Note: the PDK is modified. The flow below ran on ASAP7 with modified .lib files, in which the cells' delays, pin capacitances and power were randomly rescaled. The results are therefore not those of the original ASAP7. The other PDK files (.lef, .gds, wire RC) are unchanged.

[src/rtl/if_id_if.sv]
// Fetch-to-decode pipeline bundle: fetch-side inputs, hazard controls, decode-side outputs
// and the debug event counters.
interface if_id_if #(
   parameter int WIDTH = 32
);
   logic [WIDTH-1:0] adder_pc_4;
   logic [WIDTH-1:0] if_instruction;
   logic             if_valid;
   logic             stall;
   logic             flush;
   logic [WIDTH-1:0] id_pc_4;
   logic [WIDTH-1:0] id_instruction;
   logic             id_valid;
   logic [31:0]      stall_count;
   logic [31:0]      flush_count;

   modport master (
      output adder_pc_4, if_instruction, if_valid, stall, flush,
      input  id_pc_4, id_instruction, id_valid, stall_count, flush_count
   );

   modport slave (
      input  adder_pc_4, if_instruction, if_valid, stall, flush,
      output id_pc_4, id_instruction, id_valid, stall_count, flush_count
   );
endinterface

[src/rtl/if_id_register.sv]
// IF/ID pipeline register: load, hold on stall, bubble on flush, plus saturating
// stall/flush event counters for the debug path.
module if_id_register #(
   parameter int             WIDTH = 32,
   parameter logic [WIDTH-1:0] NOP = '0
) (
   input logic   clk,
   input logic   rst,
   if_id_if.slave bus
);
   logic [WIDTH-1:0] pc_q;
   logic [WIDTH-1:0] instr_q;
   logic             valid_q;
   logic [31:0]      stall_cnt;
   logic [31:0]      flush_cnt;

   // Flush outranks stall so a taken branch never leaves a held wrong-path instruction.
   always_ff @(posedge clk) begin
      if (rst) begin
         pc_q    <= '0;
         instr_q <= NOP;
         valid_q <= 1'b0;
      end else if (bus.flush) begin
         pc_q    <= '0;
         instr_q <= NOP;
         valid_q <= 1'b0;
      end else if (!bus.stall) begin
         pc_q    <= bus.adder_pc_4;
         instr_q <= bus.if_valid ? bus.if_instruction : NOP;
         valid_q <= bus.if_valid;
      end
   end

   always_ff @(posedge clk) begin
      if (rst) begin
         stall_cnt <= '0;
         flush_cnt <= '0;
      end else begin
         if (bus.stall && (stall_cnt != 32'hFFFF_FFFF))
            stall_cnt <= stall_cnt + 32'd1;
         if (bus.flush && (flush_cnt != 32'hFFFF_FFFF))
            flush_cnt <= flush_cnt + 32'd1;
      end
   end

   assign bus.id_pc_4        = pc_q;
   assign bus.id_instruction = instr_q;
   assign bus.id_valid       = valid_q;
   assign bus.stall_count    = stall_cnt;
   assign bus.flush_count    = flush_cnt;
endmodule
[src/flat_wrapper.sv]
// flat-port wrapper written by rule: the top's interface ports become plain ports
module if_id_register_flat 
#(
   parameter int             WIDTH = 32,
   parameter logic [WIDTH-1:0] NOP = '0
)
  (clk, rst, bus_adder_pc_4, bus_if_instruction, bus_if_valid, bus_stall, bus_flush, bus_id_pc_4, bus_id_instruction, bus_id_valid, bus_stall_count, bus_flush_count);
  if_id_if #(.WIDTH(WIDTH)) bus_i ();
  input logic clk;
  input logic rst;
  input wire logic [$bits(bus_i.adder_pc_4)-1:0] bus_adder_pc_4;
  input wire logic [$bits(bus_i.if_instruction)-1:0] bus_if_instruction;
  input wire logic [$bits(bus_i.if_valid)-1:0] bus_if_valid;
  input wire logic [$bits(bus_i.stall)-1:0] bus_stall;
  input wire logic [$bits(bus_i.flush)-1:0] bus_flush;
  output wire logic [$bits(bus_i.id_pc_4)-1:0] bus_id_pc_4;
  output wire logic [$bits(bus_i.id_instruction)-1:0] bus_id_instruction;
  output wire logic [$bits(bus_i.id_valid)-1:0] bus_id_valid;
  output wire logic [$bits(bus_i.stall_count)-1:0] bus_stall_count;
  output wire logic [$bits(bus_i.flush_count)-1:0] bus_flush_count;
  assign bus_i.adder_pc_4 = bus_adder_pc_4;
  assign bus_i.if_instruction = bus_if_instruction;
  assign bus_i.if_valid = bus_if_valid;
  assign bus_i.stall = bus_stall;
  assign bus_i.flush = bus_flush;
  assign bus_id_pc_4 = bus_i.id_pc_4;
  assign bus_id_instruction = bus_i.id_instruction;
  assign bus_id_valid = bus_i.id_valid;
  assign bus_stall_count = bus_i.stall_count;
  assign bus_flush_count = bus_i.flush_count;
  if_id_register #(.WIDTH(WIDTH), .NOP(NOP)) u_core (.clk(clk), .rst(rst), .bus(bus_i));
endmodule
[config.mk]
export PLATFORM = asap7
export DESIGN_NAME = if_id_register_flat
export DESIGN_NICKNAME = d
export VERILOG_FILES = /design/src/rtl/if_id_if.sv /design/src/rtl/if_id_register.sv /design/src/flat_wrapper.sv
export SDC_FILE = /design/constraint.sdc
export NUM_CORES = 1
export LEC_CHECK = 0
export ABC_AREA = 0
export BUFFER_PORTS_ARGS = -buffer_cell BUFx3_ASAP7_75t_R
export CAP_MARGIN = 20
export CELL_PAD_IN_SITES_DETAIL_PLACEMENT = 1
export CELL_PAD_IN_SITES_GLOBAL_PLACEMENT = 1
export CORE_AREA = 1 1 14.4 27.9
export CORNER = TC
export DETAILED_ROUTE_END_ITERATION = 8
export DIE_AREA = 0 0 15.4 28.9
export PLACE_DENSITY_LB_ADDON = 0.3
export SYNTH_ARGS = -nofsm -noshare
export SYNTH_HDL_FRONTEND = slang
export SYNTH_SLANG_ARGS = --single-unit
export TC_NLDM_LIB_FILES = /design/modified/asap7sc7p5t_AO_RVT_TT_nldm_211120.lib /design/modified/asap7sc7p5t_INVBUF_RVT_TT_nldm_220122.lib /design/modified/asap7sc7p5t_OA_RVT_TT_nldm_211120.lib /design/modified/asap7sc7p5t_SIMPLE_RVT_TT_nldm_211120.lib /design/modified/asap7sc7p5t_SEQ_RVT_TT_nldm_220123.lib
[constraint.sdc]
# times in ps, capacitances in fF
create_clock -name clk -period 350 [get_ports clk]
set_clock_uncertainty 5 [all_clocks]
set_input_delay 52.5 -clock clk [delete_from_list [all_inputs] [get_ports clk]]
set_output_delay 52.5 -clock clk [all_outputs]
set_load 10 [all_outputs]
[asap7_excerpts/config.mk]
# Some lines of asap7/config.mk
# The design's config.mk overrides what is set with ?=.
export DONT_USE_CELLS          = *x1p*_ASAP7* *xp*_ASAP7*
export DONT_USE_CELLS          += SDF* ICG*
export PLACE_DENSITY ?= 0.60
export MIN_ROUTING_LAYER       ?= M2
export MIN_CLK_ROUTING_LAYER   ?= M4
export MAX_ROUTING_LAYER       ?= M7
[asap7_excerpts/tech.lef]
# Some lines of asap7/lef/asap7_tech_1x_201209.lef
LAYER M1
  TYPE ROUTING ;
  DIRECTION VERTICAL ;
  PITCH 0.036 ;
  WIDTH 0.018 ;
END M1
LAYER M2
  TYPE ROUTING ;
  DIRECTION HORIZONTAL ;
  WIDTH 0.018 ;
  PITCH 0.045 0.036 ;
END M2
LAYER M3
  TYPE ROUTING ;
  DIRECTION VERTICAL ;
  PITCH 0.036 ;
  WIDTH 0.018 ;
END M3
LAYER M4
  TYPE ROUTING ;
  DIRECTION HORIZONTAL ;
  PITCH 0.048 ;
  WIDTH 0.024 ;
END M4
LAYER M5
  TYPE ROUTING ;
  DIRECTION VERTICAL ;
  PITCH 0.048 ;
  WIDTH 0.024 ;
END M5
LAYER M6
  TYPE ROUTING ;
  DIRECTION HORIZONTAL ;
  PITCH 0.064 ;
  WIDTH 0.032 ;
END M6
LAYER M7
  TYPE ROUTING ;
  DIRECTION VERTICAL ;
  PITCH 0.064 ;
  WIDTH 0.032 ;
  TYPE ROUTING ;
  DIRECTION VERTICAL ;
END M7
# Some lines of asap7/lef/asap7sc7p5t_28_R_1x_220121a.lef
SITE asap7sc7p5t
  CLASS CORE ;
  SIZE 0.054 BY 0.270 ;
END asap7sc7p5t
[asap7_excerpts/setRC.tcl]
# Some lines of asap7/setRC.tcl
# kohm/um and fF/um, for estimates until the routed wires are extracted.
set_layer_rc -layer M2 -resistance 4.62311E-02 -capacitance 1.84542E-01
set_layer_rc -layer M3 -resistance 3.63251E-02 -capacitance 1.53955E-01
set_layer_rc -layer M4 -resistance 2.03083E-02 -capacitance 1.89434E-01
set_layer_rc -layer M5 -resistance 1.93005E-02 -capacitance 1.71593E-01
set_layer_rc -layer M6 -resistance 1.18619E-02 -capacitance 1.76146E-01
set_layer_rc -layer M7 -resistance 1.25311E-02 -capacitance 1.47030E-01
set_wire_rc -signal -resistance 3.23151E-02 -capacitance 1.73323E-01
set_wire_rc -clock -resistance 5.13971E-02 -capacitance 1.44549E-01
[asap7_excerpts/modified/cells.lib]
/* modified .lib (not the original values) */
/* Excerpt of the modified library that the flow read. It holds, for a selection of cell families,
   the type with the most instances after synthesis. Some cells of the worst setup path after layout
   are included. Delay tables are given for some arcs of that path, cut to the rows and columns near
   its slews and loads. The other tables are samples, cut to their first index points. Units and
   nominal conditions, the same in each file, are given once. Other cells, attributes and tables are
   omitted. */
/* /design/modified/asap7sc7p5t_AO_RVT_TT_nldm_211120.lib (modified) */
library (asap7sc7p5t_AO_RVT_TT_nldm_211120) {
  delay_model : table_lookup;
  capacitive_load_unit (1,ff);
  leakage_power_unit : "1pW";
  time_unit : "1ps";
  voltage_unit : "1V";
  nom_voltage : 0.7;
  lu_table_template (delay_template_7x7_x1) {
    variable_1 : input_net_transition;
    variable_2 : total_output_net_capacitance;
  }
  cell (AO22x1_ASAP7_75t_R) {
    area : 0.13122;
    leakage_power () {
      value : 62.5147;
    }
    pin (Y) {
      direction : output;
      function : "(A1 * A2) + (B1 * B2)";
      timing () {
        related_pin : "A1";
        timing_sense : positive_unate;
        timing_type : combinational;
        cell_rise (delay_template_7x7_x1) {
          index_1 ("5, 10");
          index_2 ("0.72, 1.44, 2.88");
          values ( \
            "14.0352, 16.432, 20.6179", \
            "14.8259, 17.2209, 21.4068" \
          );
        }
      }
    }
    pin (A1) {
      direction : input;
      capacitance : 0.272499;
    }
    pin (A2) {
      direction : input;
      capacitance : 0.29826;
    }
    pin (B1) {
      direction : input;
      capacitance : 0.28976;
    }
    pin (B2) {
      direction : input;
      capacitance : 0.309113;
    }
  }
}
/* /design/modified/asap7sc7p5t_INVBUF_RVT_TT_nldm_220122.lib (modified) */
library (asap7sc7p5t_INVBUF_RVT_TT_nldm_211120) {
  lu_table_template (delay_template_7x7_x1) {
    variable_1 : input_net_transition;
    variable_2 : total_output_net_capacitance;
  }
  power_lut_template (power_template_7x7_x1) {
    variable_1 : input_transition_time;
    variable_2 : total_output_net_capacitance;
  }
  cell (BUFx2_ASAP7_75t_R) {
    area : 0.0729;
    leakage_power () {
      value : 88.6769;
    }
    pin (Y) {
      direction : output;
      function : "A";
      timing () {
        related_pin : "A";
        timing_sense : positive_unate;
        timing_type : combinational;
        cell_rise (delay_template_7x7_x1) {
          index_1 ("5, 10");
          index_2 ("1.44, 2.88, 5.76");
          values ( \
            "14.5682, 17.4205, 22.5603", \
            "16.0975, 18.8898, 24.1238" \
          );
        }
      }
      internal_power () {
        related_pin : "A";
        rise_power (power_template_7x7_x1) {
          index_1 ("5, 10, 20");
          index_2 ("1.44, 2.88, 5.76");
          values ( \
            "0.234621, 0.24584, 0.255972", \
            "0.2297, 0.239988, 0.251462", \
            "0.219457, 0.226025, 0.233392" \
          );
        }
      }
    }
    pin (A) {
      direction : input;
      capacitance : 0.544965;
    }
  }
  cell (INVx1_ASAP7_75t_R) {
    area : 0.04374;
    leakage_power () {
      value : 21.9983;
    }
    pin (Y) {
      direction : output;
      function : "!A";
      timing () {
        related_pin : "A";
        timing_sense : negative_unate;
        timing_type : combinational;
        cell_rise (delay_template_7x7_x1) {
          index_1 ("5, 10, 20");
          index_2 ("0.72, 1.44, 2.88");
          values ( \
            "4.62779, 6.59364, 10.4356", \
            "5.82857, 7.78265, 11.5996", \
            "7.76744, 10.23, 14.1803" \
          );
        }
      }
      internal_power () {
        related_pin : "A";
        rise_power (power_template_7x7_x1) {
          index_1 ("5, 10, 20");
          index_2 ("0.72, 1.44");
          values ( \
            "0.159265, 0.163432", \
            "0.15227, 0.156202", \
            "0.149818, 0.152303" \
          );
        }
      }
    }
    pin (A) {
      direction : input;
      capacitance : 0.489743;
    }
  }
}
/* /design/modified/asap7sc7p5t_OA_RVT_TT_nldm_211120.lib (modified) */
library (asap7sc7p5t_OA_RVT_TT_nldm_211120) {
  lu_table_template (delay_template_7x7_x1) {
    variable_1 : input_net_transition;
    variable_2 : total_output_net_capacitance;
  }
  cell (OA211x2_ASAP7_75t_R) {
    area : 0.11664;
    leakage_power () {
      value : 115.666;
    }
    pin (Y) {
      direction : output;
      function : "(A1 * B * C) + (A2 * B * C)";
    }
    pin (A1) {
      direction : input;
      capacitance : 0.439283;
    }
    pin (A2) {
      direction : input;
      capacitance : 0.465217;
    }
    pin (B) {
      direction : input;
      capacitance : 0.354431;
    }
    pin (C) {
      direction : input;
      capacitance : 0.364009;
    }
  }
  cell (OAI21x1_ASAP7_75t_R) {
    area : 0.11664;
    pin (Y) {
      direction : output;
      function : "(!A1 * !A2) + (!B)";
      timing () {
        related_pin : "A2";
        timing_sense : negative_unate;
        timing_type : combinational;
        cell_rise (delay_template_7x7_x1) {
          index_1 ("20, 40");
          index_2 ("0.72, 1.44");
          values ( \
            "8.49498, 10.3252", \
            "10.6625, 12.8471" \
          );
        }
      }
    }
    pin (A1) {
      direction : input;
      capacitance : 1.00116;
    }
    pin (A2) {
      direction : input;
      capacitance : 0.857247;
    }
    pin (B) {
      direction : input;
      capacitance : 1.12562;
    }
  }
}
/* /design/modified/asap7sc7p5t_SIMPLE_RVT_TT_nldm_211120.lib (modified) */
library (asap7sc7p5t_SIMPLE_RVT_TT_nldm_211120) {
  lu_table_template (delay_template_7x7_x1) {
    variable_1 : input_net_transition;
    variable_2 : total_output_net_capacitance;
  }
  cell (AND2x2_ASAP7_75t_R) {
    area : 0.08748;
    leakage_power () {
      value : 77.8887;
    }
    pin (Y) {
      direction : output;
      function : "(A * B)";
    }
    pin (A) {
      direction : input;
      capacitance : 0.318995;
    }
    pin (B) {
      direction : input;
      capacitance : 0.347373;
    }
  }
  cell (AND3x1_ASAP7_75t_R) {
    area : 0.08748;
    pin (Y) {
      direction : output;
      function : "(A * B * C)";
      timing () {
        related_pin : "C";
        timing_sense : positive_unate;
        timing_type : combinational;
        cell_rise (delay_template_7x7_x1) {
          index_1 ("5, 10");
          index_2 ("0.72, 1.44");
          values ( \
            "25.3987, 29.4848", \
            "26.47, 30.5491" \
          );
        }
      }
    }
    pin (A) {
      direction : input;
      capacitance : 0.389238;
    }
    pin (B) {
      direction : input;
      capacitance : 0.36499;
    }
    pin (C) {
      direction : input;
      capacitance : 0.364511;
    }
  }
  cell (NAND2x1_ASAP7_75t_R) {
    area : 0.08748;
    leakage_power () {
      value : 39.2313;
    }
    pin (Y) {
      direction : output;
      function : "(!A) + (!B)";
      timing () {
        related_pin : "A";
        timing_sense : negative_unate;
        timing_type : combinational;
        cell_rise (delay_template_7x7_x1) {
          index_1 ("5, 10, 20");
          index_2 ("0.72, 1.44");
          values ( \
            "9.23562, 11.8738", \
            "10.7623, 13.4871", \
            "14.0181, 16.6915" \
          );
        }
      }
    }
    pin (A) {
      direction : input;
      capacitance : 0.980281;
    }
    pin (B) {
      direction : input;
      capacitance : 0.980428;
    }
  }
  cell (NOR2x1_ASAP7_75t_R) {
    area : 0.08748;
    leakage_power () {
      value : 42.6727;
    }
    pin (Y) {
      direction : output;
      function : "(!A * !B)";
      timing () {
        related_pin : "A";
        timing_sense : negative_unate;
        timing_type : combinational;
        cell_rise (delay_template_7x7_x1) {
          index_1 ("5, 10, 20");
          index_2 ("0.72, 1.44, 2.88");
          values ( \
            "9.78094, 12.7377, 18.5626", \
            "11.3655, 14.3456, 20.2008", \
            "13.8814, 17.1975, 23.0841" \
          );
        }
      }
    }
    pin (A) {
      direction : input;
      capacitance : 0.831129;
    }
    pin (B) {
      direction : input;
      capacitance : 0.844259;
    }
  }
  cell (OR2x2_ASAP7_75t_R) {
    area : 0.08748;
    leakage_power () {
      value : 81.1004;
    }
    pin (Y) {
      direction : output;
      function : "(A) + (B)";
    }
    pin (A) {
      direction : input;
      capacitance : 0.456045;
    }
    pin (B) {
      direction : input;
      capacitance : 0.468688;
    }
  }
  cell (OR3x2_ASAP7_75t_R) {
    area : 0.10206;
    pin (Y) {
      direction : output;
      function : "(A) + (B) + (C)";
      timing () {
        related_pin : "B";
        timing_sense : positive_unate;
        timing_type : combinational;
        cell_fall (delay_template_7x7_x1) {
          index_1 ("20, 40, 80");
          index_2 ("2.88, 5.76");
          values ( \
            "40.2674, 46.6332", \
            "44.9218, 51.2784", \
            "52.8833, 59.4339" \
          );
        }
      }
    }
    pin (A) {
      direction : input;
      capacitance : 0.532314;
    }
    pin (B) {
      direction : input;
      capacitance : 0.496001;
    }
    pin (C) {
      direction : input;
      capacitance : 0.522423;
    }
  }
  cell (OR5x1_ASAP7_75t_R) {
    area : 0.11664;
    pin (Y) {
      direction : output;
      function : "(A) + (B) + (C) + (D) + (E)";
      timing () {
        related_pin : "B";
        timing_sense : positive_unate;
        timing_type : combinational;
        cell_fall (delay_template_7x7_x1) {
          index_1 ("20, 40, 80");
          index_2 ("1.44, 2.88, 5.76");
          values ( \
            "46.0944, 53.0524, 64.4492", \
            "50.2471, 57.1992, 68.5909", \
            "57.8537, 65.0687, 76.6718" \
          );
        }
      }
      timing () {
        related_pin : "D";
        timing_sense : positive_unate;
        timing_type : combinational;
        cell_fall (delay_template_7x7_x1) {
          index_1 ("10, 20, 40");
          index_2 ("0.72, 1.44");
          values ( \
            "43.9929, 48.3548", \
            "45.9329, 50.2777", \
            "49.3403, 53.6977" \
          );
        }
      }
    }
    pin (A) {
      direction : input;
      capacitance : 0.464995;
    }
    pin (B) {
      direction : input;
      capacitance : 0.4227;
    }
    pin (C) {
      direction : input;
      capacitance : 0.421205;
    }
    pin (D) {
      direction : input;
      capacitance : 0.421772;
    }
    pin (E) {
      direction : input;
      capacitance : 0.45535;
    }
  }
  cell (XNOR2x2_ASAP7_75t_R) {
    area : 0.16038;
    leakage_power () {
      value : 125.365;
    }
    pin (Y) {
      direction : output;
      function : "(A * B) + (!A * !B)";
      timing () {
        related_pin : "A";
        timing_sense : positive_unate;
        timing_type : combinational;
        when : "B";
        cell_rise (delay_template_7x7_x1) {
          index_1 ("5, 10, 20");
          index_2 ("1.44, 2.88");
          values ( \
            "23.6847, 27.6819", \
            "24.9335, 28.9302", \
            "27.3651, 31.3484" \
          );
        }
      }
    }
    pin (A) {
      direction : input;
      capacitance : 0.807304;
    }
    pin (B) {
      direction : input;
      capacitance : 0.780489;
    }
  }
}
/* /design/modified/asap7sc7p5t_SEQ_RVT_TT_nldm_220123.lib (modified) */
library (asap7sc7p5t_SEQ_RVT_TT_nldm_220123) {
  lu_table_template (delay_template_7x7) {
    variable_1 : input_net_transition;
    variable_2 : total_output_net_capacitance;
  }
  power_lut_template (passive_power_template_7x1) {
    variable_1 : input_transition_time;
  }
  cell (DFFHQNx1_ASAP7_75t_R) {
    area : 0.2916;
    leakage_power () {
      value : 190.682;
    }
    pin (QN) {
      direction : output;
      function : "IQN";
      timing () {
        related_pin : "CLK";
        timing_sense : non_unate;
        timing_type : rising_edge;
        cell_fall (delay_template_7x7) {
          index_1 ("5, 10, 20");
          index_2 ("0.72, 1.44, 2.88");
          values ( \
            "49.9362, 55.692, 64.8394", \
            "51.8488, 57.6032, 66.7514", \
            "55.4474, 61.2033, 70.3497" \
          );
        }
      }
    }
    pin (CLK) {
      direction : input;
      capacitance : 0.41302;
      internal_power () {
        when : "(!D * !QN)";
        fall_power (passive_power_template_7x1) {
          index_1 ("5, 10");
          values ( \
            "0.56236, 0.558997" \
          );
        }
      }
    }
    pin (D) {
      direction : input;
      capacitance : 0.486175;
    }
    ff (IQN,IQNN) {
      clocked_on : "CLK";
      next_state : "!D";
    }
  }
}
# results with the modified .lib
# The excerpt's cells in the synthesized netlist
# synth_cell_usage
lib_cell	n	area_um2
INVx1	133	5.817
DFFHQNx1	129	37.616
BUFx2	93	6.780
AND2x2	51	4.461
OR2x2	48	4.199
OA211x2	38	4.432
AO22x1	32	4.199
AND3x1	29	2.537
OAI21x1	24	2.799
XNOR2x2	16	2.566
NAND2x1	16	1.400
NOR2x1	10	0.875
OR5x1	9	1.050
OR3x2	1	0.102
types not in the excerpt (16)	87	9.506
total	716	88.340

# Slew, load and delay along the final worst setup path
# With extracted wires. A load is pins plus wire; the timer also models wire resistance, so a delay can differ from the table's value at that load.
# layout_launch
kind	flip-flop to flip-flop
launch_clk_at_ps	64.7
# layout_arcs
lib_cell	pins	edges	wire_delay_in_ps	input_transition_ps	output_load_fF	cell_delay_ps
DFFHQNx1	CLK->QN	rise->fall	0.0	9.1	2.83	65.8
OR5x1	B->Y	fall->fall	0.3	38.7	2.62	55.5
OR3x2	B->Y	fall->fall	0.3	29.4	5.05	47.0
OR5x1	D->Y	fall->fall	0.5	27.1	1.23	50.2
OR4x1	D->Y	fall->fall	0.1	19.3	2.46	46.1
OAI21x1	A2->Y	fall->rise	0.2	25.6	0.45	8.4
AND3x1	C->Y	rise->rise	0.0	8.8	0.56	25.3
# layout_path_end
t_arrival_ps	364.4
t_required_ps	392.1
slack_ps	27.7

# results with the modified .lib
==> impl_metrics.sql <==
INSERT INTO impl_metrics (metric_group, metric, value, unit) VALUES
('sta', 'hold_violations', '0', ''),
('cts', 'cts_tree', 'built', ''),
('worst_hold_path', 'worst_hold_startpoint', 'bus_if_instruction[12]', ''),
('synthesis', 'sequential_cell_area_fraction_in_the_yosys_report', '42.6', '%'),
('cts', 'cts-buffers-inserted', '17', ''),
('sta', 'rsz_0062_raised_after_global_routing', 'false', ''),
('placed_design', 'detailed_place_hpwl', '1.61', 'mm'),
('die', 'floorplan.io_pins', '198', ''),
('synthesis', 'ys_seq_elements', '129', ''),
('global_route', 'grt_overflow', '0', ''),
('sta', 'report.final.slew_viol_count', '0', ''),
('placed_design', 'port-buffer-count', '197', ''),
('power', 'post-layout-total-power', '1360', 'uW'),
('layout', 'stdcell_area', '114', 'um^2'),
('routing', 'wl_per_cell', '2.05', 'um'),
('placed_design', 'globalplace.congestion', '0.559', ''),
('setup_path', 'crit_path_end_kind', 'flip-flop', ''),
('synthesis', 'count_of_warnings_emitted_by_yosys', '1', ''),
('layout', 'num-nets-final', '922', ''),
('routing', 'dr.first_iter.drc_count', '76', ''),
('global_route', 'track_usage', '6.03', '%'),
('sta', 'max-slew-margin-rel', '61.6', '%'),
('synthesis', 'ys_top_cells_by_area', 'DFFHQNx1, BUFx2, INVx1', ''),
('sta', 'setup_tns', '0', 'ps'),
('setup_path', 'timing.critical_path.from_type', 'flip-flop', ''),
('synthesis', 'yosysTopAreaCell', 'DFFHQNx1', ''),
('routing', 'dr.pass1.iters', '4', ''),
('synthesis', 'syn-cell-area', '88.3', 'um^2'),
('sta', 'final_period_minus_worst_setup_slack', '322', 'ps'),
('placed_design', 'place_area', '106', 'um^2'),
('power', 'combPwrFrac', '8.2', '%'),
('synthesis', 'synth-compound-area-share', '15.6', '%'),
('routing', 'dr_total_vias', '6249', ''),
('synthesis', 'yosys_most_used_dff', 'DFFHQNx1', ''),
('setup_path', 'critical_path.reg2reg.startpoint', 'u_core.bus.stall_count[1]$_SDFFE_PP0P_', ''),
('synthesis', 'synth-simple-area-share', '23.9', '%'),
('power', 'switching_share', '18.7', '%'),
('synthesis', 'post_synth.cell_area_avg', '0.123', 'um^2'),
('setup_path', 'timing.critical_path.arrival', '364', 'ps'),
('worst_hold_path', 'hp-class', 'in -> reg', ''),
('sta', 'finalSetupViolations', '0', ''),
('power', 'p_leak', '0.0775', 'uW'),
('die', 'initial_utilization', '24.8', '%'),
('synthesis', 'synth_async_reset_ratio', '0', '%'),
('outcome', 'outcome', 'completed', ''),
('sta', 'max_freq', '3100', 'MHz'),
('layout', 'final-instance-count-excl-fill', '1064', ''),
('routing', 'avgViaCountPerCell', '5.87', ''),
('routing', 'detail_route.wirelength.m2', '1.05', 'mm'),
('synthesis', 'synthAdderAreaFrac', '0', '%'),
('setup_path', 'required', '392', 'ps'),
('power', 'power.ir.vdd_worst', '4750', 'uV'),
('die', 'placementRows', '99', ''),
('die', 'die_h', '28.9', 'um'),
('sta', 'post_route_clock_period_utilization', '92.1', '%'),
('layout', 'relative_area_change_from_synthesis_to_final_layout', '28.6', '%'),
('sta', 'tightestPinTransition', '123', 'ps'),
('synthesis', 'synthesis.nets', '785', ''),
('die', 'die_area', '445', 'um^2'),
('setup_path', 'reg2reg_setup_slack', '28', 'ps'),
('synthesis', 'largest_family_of_logic_cells_by_synthesized_area', 'simple AND/OR/NAND/NOR gates', ''),
('global_route', 'grt_start_max_net_pins', '69', ''),
('synthesis', 'synthesis.instances', '716', ''),
('worst_hold_path', 'holdPathEnd', 'u_core.bus.id_instruction[12]$_SDFFE_PP0N_', ''),
('power', 'power_per_cell_area', '12000', 'nW/um^2'),
('cts', 'cts.reportedPaths.clkPinSlew', '9', 'ps'),
('power', 'internal_power', '1110', 'uW'),
('global_route', 'number_of_global_route_vias_before_repair', '6134', ''),
('routing', 'detailroute.wirelength.m3', '828', 'um'),
('synthesis', 'netlist.area_leader.share', '42.6', '%'),
('synthesis', 'unique_masters_post_synth', '30', '');
layer usage:
metal,track usage (%),share of wire (%)
M2,15.2,48
M3,9.23,38
M4,3.95,12
M5,1.76,2.0
M6,0,0
M7,0,0
flip-flops by register name (all words and copies together), names as in the netlist:
signal                     cells
u_core.bus.flush_count        32
u_core.bus.id_instruction     32
u_core.bus.id_pc_4            32
u_core.bus.stall_count        32
u_core.bus.id_valid            1
cell families after synthesis:
group                     Yosys count
AOI/OAI and AO/OA                 113
xor gates and xnor gates           18
buffers and inverters             229
DFF                               129
and+or+nand+nor                   227
worst max-delay path, cell delays in order, from the launching register on:
cell and delay (ps):
DFFHQNx1 66, OR5x1 56, OR3x2 47, OR5x1 50, OR4x1 46, OAI21x1 8
AND3x1 25
timing repair:
action                    4_1_cts  5_1_grt
setup buffers                   0        0
hold buffers                    1        0
hold endpoints to repair        4        0
worst max-delay path by stage:
stage                                               to  cells past startpoint                                    start  slack (ps)
3_3_place_gp   u_core.bus.stall_count[29]$_SDFFE_PP0P_                      6   u_core.bus.stall_count[1]$_SDFFE_PP0P_          32
4_1_cts        u_core.bus.stall_count[29]$_SDFFE_PP0P_                      6   u_core.bus.stall_count[1]$_SDFFE_PP0P_          25
6_report       u_core.bus.stall_count[21]$_SDFFE_PP0P_                      6   u_core.bus.stall_count[1]$_SDFFE_PP0P_          28
5_1_grt        u_core.bus.stall_count[29]$_SDFFE_PP0P_                      6   u_core.bus.stall_count[1]$_SDFFE_PP0P_          19
2_1_floorplan   u_core.bus.stall_count[9]$_SDFFE_PP0P_                      9  u_core.bus.stall_count[20]$_SDFFE_PP0P_          35
3_5_place_dp   u_core.bus.stall_count[29]$_SDFFE_PP0P_                      6   u_core.bus.stall_count[1]$_SDFFE_PP0P_          23
per-stage QoR:
stage	hold slack [ps]	utilization [%]	worst slack, ps
after floorplan	45.6	-	34.7
after global placement	47.3	29.6	32.4
after detailed placement	48.8	29.6	23.3
after CTS	6.48	31.9	25.0
after global routing	6.38	31.9	18.8
final	10.3	31.9	27.7
placed cells by master (no fill, tap or decap):
master	instances
BUFx3	213
OAI21x1	24
AOI221x1	1
NAND3x1	3
INVx1	136
INVx4	4
BUFx2	1
OA31x2	1
OR2x2	48
XNOR2x2	16
OA21x2	3
OR4x1	23
AND2x2	51
AOI21x1	8
DFFHQNx1	129
OR2x4	1
BUFx16f	16
OA211x2	38
AO22x1	32
AND4x1	4
OR5x1	9
AND3x1	29
NOR2x1	10
AO21x1	4
AND5x1	2
XNOR2x1	2
BUFx10	4
NAND2x1	16
AOI211x1	2
OR3x2	1
BUFx24	2
OR3x1	25
BUFx8	3
OR4x2	1
NOR3x1	4
power groups by stage:
stage | Clock (uW) | Combinational (uW) | Sequential, uW
3_3_place_gp | 0 | 113 | 455
5_1_grt | 831 | 117 | 445
6_report | 805 | 112 | 446
3_5_place_dp | 0 | 113 | 455
4_1_cts | 817 | 113 | 446
2_1_floorplan | 0 | 77.4 | 455
cell type report:
cell class                 count  area, um^2
clock inverter                 7       0.481
sequential                   129        37.6
inverter                     133        5.82
tap                          198        5.77
fill                        1985         243
multi-input combinational    358        37.9
clock buffer                  25        7.35
timing repair buffer         214        18.7
Note: power is estimated with default switching activity, not from simulation.
